`src/rtl/fetch_stage.sv`:
```
// RV32I instruction-fetch stage: owns the fetch PC, issues one outstanding imem request at a time,
// holds the fetched word for IF/ID and discards responses made stale by an execute-stage redirect.
module fetch_stage #(
  parameter logic [31:0] RESET_PC  = 32'h0000_0000,
  parameter logic [31:0] NOP_INSTR = 32'h0000_0013
) (
  input  logic        clk,
  input  logic        rst,
  input  logic        StallF,
  input  logic        PCSrcE,
  input  logic [31:0] PCTargetE,
  output logic        imem_req,
  output logic [31:0] imem_addr,
  input  logic        imem_ready,
  input  logic        imem_rvalid,
  input  logic [31:0] imem_rdata,
  output logic [31:0] instruction,
  output logic [31:0] PCF,
  output logic [31:0] PCPlus4F,
  output logic        FetchBusy
);

  typedef enum logic [1:0] {S_IDLE, S_REQ, S_WAIT} state_t;

  state_t      state, state_nxt;
  logic [31:0] npc, npc_nxt, npc_plus4;
  logic [31:0] instr_q, instr_nxt;
  logic [31:0] pcf_q, pcf_nxt;
  logic [31:0] pcp4_q, pcp4_nxt;
  logic        buf_valid, buf_valid_nxt;
  logic        kill, kill_nxt;
  logic        accept, capture;

  function automatic logic [31:0] align_word(input logic [31:0] addr);
    return {addr[31:2], 2'b00};
  endfunction

  assign npc_plus4   = npc + 32'd4;
  assign imem_addr   = npc;
  assign instruction = buf_valid ? instr_q : NOP_INSTR;
  assign PCF         = pcf_q;
  assign PCPlus4F    = pcp4_q;
  assign FetchBusy   = !buf_valid;

  always_comb begin
    state_nxt     = state;
    npc_nxt       = npc;
    buf_valid_nxt = buf_valid;
    kill_nxt      = kill;
    instr_nxt     = instr_q;
    pcf_nxt       = pcf_q;
    pcp4_nxt      = pcp4_q;
    capture       = 1'b0;
    // Only request when the buffer is empty or drains this edge, so a response never meets a full buffer.
    imem_req      = (state == S_REQ) && (!buf_valid || !StallF);
    accept        = imem_req && imem_ready;

    if (buf_valid && !StallF)
      buf_valid_nxt = 1'b0;

    case (state)
      S_IDLE: state_nxt = S_REQ;
      S_REQ: begin
        if (accept) begin
          state_nxt = S_WAIT;
          kill_nxt  = PCSrcE;
        end
      end
      S_WAIT: begin
        if (imem_rvalid) begin
          state_nxt = S_REQ;
          kill_nxt  = 1'b0;
          capture   = !kill && !PCSrcE;
        end else if (PCSrcE) begin
          kill_nxt = 1'b1;
        end
      end
      default: state_nxt = S_IDLE;
    endcase

    if (capture) begin
      instr_nxt     = imem_rdata;
      pcf_nxt       = npc;
      pcp4_nxt      = npc_plus4;
      npc_nxt       = npc_plus4;
      buf_valid_nxt = 1'b1;
    end

    // Redirect wins over stall and over capture.
    if (PCSrcE) begin
      npc_nxt       = align_word(PCTargetE);
      buf_valid_nxt = 1'b0;
    end
  end

  always_ff @(posedge clk) begin
    if (rst) begin
      state     <= S_IDLE;
      npc       <= RESET_PC;
      buf_valid <= 1'b0;
      kill      <= 1'b0;
      pcf_q     <= 32'd0;
      pcp4_q    <= 32'd0;
    end else begin
      state     <= state_nxt;
      npc       <= npc_nxt;
      buf_valid <= buf_valid_nxt;
      kill      <= kill_nxt;
      pcf_q     <= pcf_nxt;
      pcp4_q    <= pcp4_nxt;
    end
  end

  // Instruction word is masked by buf_valid, so it needs no reset.
  always_ff @(posedge clk) begin
    instr_q <= instr_nxt;
  end

endmodule

```
`config.mk`:
```
export PLATFORM = asap7
export DESIGN_NAME = fetch_stage
export DESIGN_NICKNAME = d
export VERILOG_FILES = /design/src/rtl/fetch_stage.sv
export SDC_FILE = /design/constraint.sdc
export NUM_CORES = 1
export LEC_CHECK = 0
export BUFFER_PORTS_ARGS = -buffer_cell BUFx2_ASAP7_75t_R
export CORE_UTILIZATION = 45
export CORNER = TC
export DETAILED_ROUTE_END_ITERATION = 8
export PLACE_DENSITY = 0.71
export SYNTH_ARGS = -nofsm -noshare
export SYNTH_HDL_FRONTEND = slang
export SYNTH_SLANG_ARGS = --single-unit
```
`constraint.sdc`:
```
# times in ps, capacitances in fF
create_clock -name clk -period 580 [get_ports clk]
set_input_delay 29 -clock clk [delete_from_list [all_inputs] [get_ports clk]]
set_output_delay 29 -clock clk [all_outputs]
set_load 5 [all_outputs]
```
Word-level counts from Yosys, hierarchy flattened:

Index checks and enable logic that the tools add are counted.

* register bits: 132
* input port bits: 70
* output and inout port bits: 130
* word-level logic and storage cells: 44

* add/subtract/negate cells: 1
* equal/unequal tests: 5
* mux-type cells: 14
* reduce and logical (&&, ||, !) cells: 16

Operators by type and width (number)
* 32-bit two-way mux: 3
* 32-bit by 3-bit adder with 32-bit output (second input constant): 1
* 1-bit two-way mux: 7
* 2-bit one-hot mux with 3 select lines: 1
* 2-bit nonzero test: 3
* 1-bit logical AND: 4
* 1-bit zero test: 4
* 2-bit two-way mux: 2
* 2-bit inequality test (second input constant): 2
* 3-bit inequality test (second input constant): 1
* 3-bit AND reduction: 1
* 2-bit by 1-bit equality test with 1-bit output (second input constant): 1
* 2-bit equality test (second input constant): 1
* 2-bit zero test: 1
* 1-bit one-hot mux with 2 select lines: 1
* 2-bit AND reduction: 1
* 2-bit OR reduction: 1
* 1-bit logical OR: 1

Longest topological paths before layout:

Gate-level depths: netlist of the first run.

* depth after elaboration: 6
* depth in mapped cells: 8
* depth with buffers taken out: 5

Worst setup path before layout of the first run:

Ideal clock, no wire load.

* path kind: reg-to-reg
* from: reg npc[5], in the netlist imem_addr[5]
* to: reg npc[31], in the netlist imem_addr[31]
* library setup time: 17.7 ps
* arrival: 298.3 ps
* data required time: 562.3 ps
* slack: 264.0 ps
* cell stages (with the launch flop): 9
* buffers on the path: 3
* clock period less this slack: 316.0 ps
* path through: DFFHQNx1 > BUFx6f > OR5x1 > BUFx6f > OR4x1 > BUFx6f > NOR2x1 > AND5x1 > OR3x1

* longest elaborated chain between the ends: 3

Ends and longest elaborated chain
* start: declaration: line 26 `logic [31:0] npc, npc_nxt, npc_plus4;`
* start signal: assignment: line 106 `npc <= npc_nxt;`
* 32-bit by 3-bit adder with 32-bit output: line 38 `assign npc_plus4 = npc + 32'd4;`
* 32-bit two-way mux: line 81 `if (capture) begin`
* 32-bit two-way mux: line 90 `if (PCSrcE) begin`

No other way between the ends. The select of a mux whose other input is x is not followed.
A chain may end at the register's enable or synchronous reset.

Worst setup path in the final report of the first run:

* from: reg npc[5], in the netlist imem_addr[5]
* to: reg npc[29], in the netlist imem_addr[29]

The elaborated chain is that of the path after synthesis.

==> flow_summary.yaml, run 1 <==
timing:
  fin_tns_setup_ps: 0
  drv_slew: 0
  finClkSkew_ps: 5.591
  period_needed_ps: 386.6
  finalHoldViolCount: 0
  max_freq_mhz: 2587
  worst_pin_slew_ps: 199.2
  setup_viol: 0
  fin_hold_ws_ps: 3.483
  rsz0062_at_grt: "no"
  post-route-period-util: 0.6665
  relSlewSlack: 0.3775
logic_synthesis:
  synth_compound_area_frac: 0.2484
  yosysWarnings: 1
  synth.area.top_cells: "DFFHQNx1 (41%), NOR2x1 (6.6%), OA21x2 (5.9%)"
  yosys_register_bits: 126
  async_flop_share: 0
  syn_avg_cell_area_sq_um: 0.1239
  synth-simple-area-share: 0.2227
  synth.most_common_cell: "DFFHQNx1"
  synth_comb_area_leader: "compound AO/OA/AOI/OAI gates"
  synth_top_area_share: 0.4112
  synthTopCellsByCount: "DFFHQNx1 (126), INVx1 (115), NOR2x1 (67), NAND2x1 (58), BUFx2 (55)"
  synth_area_sq_um: 89.35
  synth_fa_ha_area_frac: 0
  synth-xor-area-share: 0.007180
  synth_largest_area_cell: "DFFHQNx1"
  synth_cells: 721
  seq_area_frac_synth: 0.4112
  synth_cell_type_count: 34
  ys.flop_type: "DFFHQNx1"
power:
  seqPwrFrac: 0.447
  clockPowerShare: 0.400
  vdd_drop_max_v: 0.001812
  p_switching_uw: 181.4
  combPwrFrac: 0.153
  p_leak_uw: 0.1111
  internal_power_uw: 564.7
  p_sw_frac: 0.2431
  power_uw: 746.2
  pwr_density_cell_mw_per_mm2: 6350
routing:
  dr.pass1.iters: 2
  wire_per_inst_um: 1.949
  postRouteAntennaNets: 0
  drcViolationCount: 0
  totalWireLength_mm: 2.187
  drt_iter0_drc: 115
  viasPerCell: 6.584
  vias: 7387
critical_path:
  endpoint_kind: "register"
  critical_path.cell_chain: "OR5x1, OR4x1, NOR2x1, AO221x2, AOI221x1"
  critical-path-max-stage-delay_ps: 86
  cp.arrival_ps: 454
  crit_slowest_cell: "OR5x1"
  reg2reg_slack_ps: 193
  start_kind: "register"
  worstSetupPathType: "reg -> reg"
  r2r-start: "imem_addr[5]$_SDFFE_PP0P_"
  cp_max_fo: 10
  cp.required_ps: 647
  worstRegToRegCells: 5
  r2r-end: "imem_addr[29]$_SDFFE_PP0P_"
floorplan:
  dieHeight_um: 16.09
  die-area_sq_um: 258.9
  die_w_um: 16.09
  num_rows: 51
  initial_core_util: 0.4621
  core_area_sq_um: 193.3
  ios: 200
global_routing:
  grt_usage: 0.1000
  grt_overflow: 0
  grt_max_degree: 64
  grt_pass1_vias: 6906
  grt_pass1_wl_mm: 3.384
finish:
  n_fill_cell: 1004
  drive_gt1_frac: 0.4735
  n_antenna_cell: 0
  nNetsFinal: 1080
  area_growth_pct: 31.53
clock_network:
  cts_setup_buffers: 0
  cts-buffers-inserted: 17
  clk_pin_slew_worst_paths_ps: 15
  cts_max_path_buffers: 2
  cts.repair.resized: 0
  clock-sinks: 126
  cts.htree.levels: 4
  root_buffer: "BUFx4"
  clkLatencyLatePin_ps: 83
  cts_tree: "done"
hold_path:
  hold_end: "instr_q[7]$_DFFE_PP_"
  hold_class: "in -> reg"
  hold_path_depth: 4
  hp-start: "imem_rdata[7]"
placed_design:
  dp_hpwl_mm: 1.438
  gp_congestion: 0.5489
  io_buffer_count: 191
flow_run:
  drv_cap: 0
status:
  status: "finished clean"
## cell usage in the layout, fill, tap and decap left out, drive strengths merged, types with 4 or more instances in the layout
cell and n:
DFFHQN 126, INV 116, NOR2 67, XNOR2 4, OA21 52, AOI21 22, OR4 12, AO32 7
AOI221 10, OR3 25, OA211 37, AND5 4, NAND2 58, AND3 11, BUF 355, AND2 18
OR5 5, AO21 51, OR2 8, TIELO 6, AND4 4, OAI21 6
## worst max-delay path, delay by kind of cell, from the launching register on
family | cells | cell delay (ps)
flops | 1 | 74
compound gates | 2 | 71
simple gates | 3 | 222
## per-layer routing
metal,GRT usage,vias up,routed length (um)
M1,-,2946,-
M2,0.2226,3876,840
M3,0.1975,487,1040
M4,0.04383,78,241
M5,0.02360,0,64
M6,0,0,0
M7,0,-,0
## power by group through the flow
stage	registers (uW)	clock network, uW	logic [uW]
finish	333	298	114
global route	335	309	120
CTS	333	301	112
detailed placement	341	0	95.2
global placement	340	0	94.6
floorplan	336	0	80.6
## worst max-delay path by stage
stage                                    startpoint                         end  slack (ps)
final                     imem_addr[5]$_SDFFE_PP0P_  imem_addr[29]$_SDFFE_PP0P_         193
after global routing      imem_addr[5]$_SDFFE_PP0P_  imem_addr[29]$_SDFFE_PP0P_         181
after CTS                 imem_addr[5]$_SDFFE_PP0P_  imem_addr[29]$_SDFFE_PP0P_         195
after detailed placement  imem_addr[5]$_SDFFE_PP0P_   PCPlus4F[31]$_SDFFE_PP0P_         196
after global placement    imem_addr[5]$_SDFFE_PP0P_  imem_addr[31]$_SDFFE_PP0P_         197
after floorplan           imem_addr[5]$_SDFFE_PP0P_  imem_addr[31]$_SDFFE_PP0P_         264
## stage by stage
| stage | setup WS, ps | std cells | instance area (sq um) | util |
|---|---|---|---|---|
| 5_1_grt | 180.8 | 1122 | 117.5 | 0.6078 |
| 6_report | 193.4 | 1122 | 117.5 | 0.6078 |
| 3_5_place_dp | 196.2 | 965 | 102.6 | 0.5305 |
| 2_1_floorplan | 264.0 | 726 | 89.56 | - |
| 3_3_place_gp | 196.9 | 965 | 102.6 | 0.5305 |
| 4_1_cts | 195.2 | 1108 | 116.5 | 0.6026 |
## timing repair
item	4_1_cts	5_1_grt
setup endpoints to repair	0	0
hold endpoints to repair	64	14
hold buffers	114	14
## cell type report
cell class | count | area, sq um | area share
multi-input cells | 417 | 42.73 | 0.3636
flip-flops and latches | 126 | 36.74 | 0.3127
repair buffers | 327 | 24.13 | 0.2053
clock buffers | 28 | 5.555 | 0.04727
inverters | 115 | 5.045 | 0.04293
well taps | 102 | 2.974 | 0.02531
tie cells | 6 | 0.2624 | 0.002233
clock inverters | 1 | 0.07290 | 0.0006203
## flip-flops by register name, summed over array words and instances (netlist names)
| name | count |
|---|---|
| PCF | 30 |
| PCPlus4F | 30 |
| imem_addr | 30 |
| instr_q | 32 |
| kill | 1 |
| buf_valid | 1 |
| state | 2 |
## cell families after synthesis
logic type / count (synthesis)
other: 1
AO/OA/AOI/OAI: 196
XOR/XNOR: 4
buffers and inverters: 177
AND/OR/NAND/NOR: 217
flip-flops: 126
(Power assumes the default switching activity.)
==> inputs of run 2 (changes only) <==
==> constraint.sdc (replaced) <==
# times in ps, capacitances in fF
create_clock -name clk -period 370 [get_ports clk]
set_input_delay 18.5 -clock clk [delete_from_list [all_inputs] [get_ports clk]]
set_output_delay 18.5 -clock clk [all_outputs]
set_load 5 [all_outputs]
==> run 2 against run 1 <==
Sequential cell count did not move. Cell count rose by 6.4%. Via count rose by 4.8%. Critical endpoint is now PCPlus4F[31]$_SDFFE_PP0P_. Die area did not move.
==> flow_summary.yaml, run 2 (same netlist as run 1, synthesis figures left out) <==
global_routing:
  grt_overflow: 0
  grt_pass1_vias: 7393
  grt_usage: 0.1061
  grt_pass1_wl_mm: 3.585
  grt_max_degree: 65
placed_design:
  place_ws_ps: 28.64
  gp_congestion: 0.5429
  place_inst: 985
  io_buffer_count: 191
  dpl_cell_area_sq_um: 104.4
  dp_hpwl_mm: 1.520
clock_network:
  cts_max_path_buffers: 2
  cts_tree: "done"
  clock-sinks: 126
  cts.repair.resized: 0
  cts-buffers-inserted: 17
  root_buffer: "BUFx4"
  clk_pin_slew_worst_paths_ps: 14
  cts.htree.levels: 4
  clkLatencyLatePin_ps: 83
timing:
  fin_hold_ws_ps: 4.632
  post-route-period-util: 0.9257
  rsz0062_at_grt: "no"
  setup_viol: 0
  period_needed_ps: 342.5
  finClkSkew_ps: 5.158
  max_freq_mhz: 2920
  relSlewSlack: 0.5930
  worst_pin_slew_ps: 130.3
  fin_tns_setup_ps: 0
  drv_slew: 0
  layout_setup_ws_ps: 27.48
  finalHoldViolCount: 0
routing:
  postRouteAntennaNets: 0
  drcViolationCount: 0
  dr.pass1.iters: 3
  vias: 7740
  viasPerCell: 6.482
  totalWireLength_mm: 2.259
  wire_per_inst_um: 1.892
  drt_iter0_drc: 101
floorplan:
  dieHeight_um: 16.09
  die-area_sq_um: 258.9
  initial_core_util: 0.4621
  ios: 200
  core_area_sq_um: 193.3
  die_w_um: 16.09
  num_rows: 51
critical_path:
  r2r-end: "PCPlus4F[31]$_SDFFE_PP0P_"
  endpoint_kind: "register"
  setup.worst_path.end: "PCPlus4F[31]$_SDFFE_PP0P_"
  r2r-start: "imem_addr[4]$_SDFFE_PP0P_"
  worstSetupPathType: "reg -> reg"
  worstRegToRegCells: 5
  start_kind: "register"
  cp.arrival_ps: 411
  reg2reg_slack_ps: 27
  cp.required_ps: 439
  cp_max_fo: 10
  crit_start: "imem_addr[4]$_SDFFE_PP0P_"
finish:
  area_growth_pct: 38.38
  n_fill_cell: 1014
  top_register: "instr_q"
  seq_area_sq_um: 36.74
  instances_no_fill: 1194
  nNetsFinal: 1149
  drive_gt1_frac: 0.5082
  largest_register_ffs: 32
  mostFrequentLayoutCells: "BUFx2 (370), DFFHQNx1 (126), INVx1 (114)"
  final_common_cell: "BUFx2"
  n_antenna_cell: 0
  multi_input_area_sq_um: 42.73
  fin_area_sq_um: 123.6
flow_run:
  drv_cap: 0
power:
  pwr_density_cell_mw_per_mm2: 10130
  p_leak_uw: 0.1194
  vdd_drop_max_v: 0.003110
hold_path:
  hold_class: "in -> reg"
status:
  status: "finished clean"
-- run 2: layout make-up --
type / instances / share of cell area
Timing Repair Buffer: 396 / 0.2392
Inverter: 115 / 0.04080
Clock buffer: 28 / 0.04870
Multi-Input combinational cell: 417 / 0.3456
Sequential cell: 126 / 0.2972
Tap cell: 102 / 0.02406
Clock inverter: 4 / 0.002358
Tie cell: 6 / 0.002123
-- run 2: power by group --
part | switching (uW) | leakage, uW | internal (uW)
logic | 95.7 | 0.0819 | 128
clock network | 168 | 0.00936 | 343
registers | 39.6 | 0.0281 | 478
-- run 2: how the worst min path moves through the flow --
stage / start / to / slack [ps] / cells past startpoint
final: PCSrcE / kill$_SDFFE_PP0P_ / 5 / 3
after global routing: PCTargetE[30] / imem_addr[30]$_SDFFE_PP0P_ / 0.8 / 5
after CTS: PCTargetE[30] / imem_addr[30]$_SDFFE_PP0P_ / 0.6 / 5
after detailed placement: imem_rdata[2] / instr_q[2]$_DFFE_PP_ / 44 / 2
after global placement: imem_rdata[5] / instr_q[5]$_DFFE_PP_ / 43 / 2
after floorplan: PCTargetE[2] / imem_addr[2]$_SDFFE_PP0P_ / 26 / 2
-- run 2: critical path: stages (launching register included) --
cell,delay (ps)
DFFHQNx1,68
OR5x1,61
OR4x1,75
NOR2x1,50
AND5x1,52
OR3x1,19
-- run 2: layer usage --
layer  track usage  vias up  wire length, um
M5         0.02892        0               71
M4         0.04337      102              257
M3          0.2109      492             1080
M6               0        0                0
M2          0.2339     4059              849
M7               0        -                0
M1               -     3087                -
-- run 2: what timing repair did --
action	CTS	global route
endpoints found under the hold margin	66	0
hold buffers	177	0
setup buffers	0	0
-- run 2: through the flow --
step / util / power [uW]
6_report: 0.6395 / 1253
5_1_grt: 0.6395 / 1284
4_1_cts: 0.6395 / 1254
3_5_place_dp: 0.5401 / 687.4
3_3_place_gp: 0.5401 / 685.9
2_1_floorplan: - / 652.4
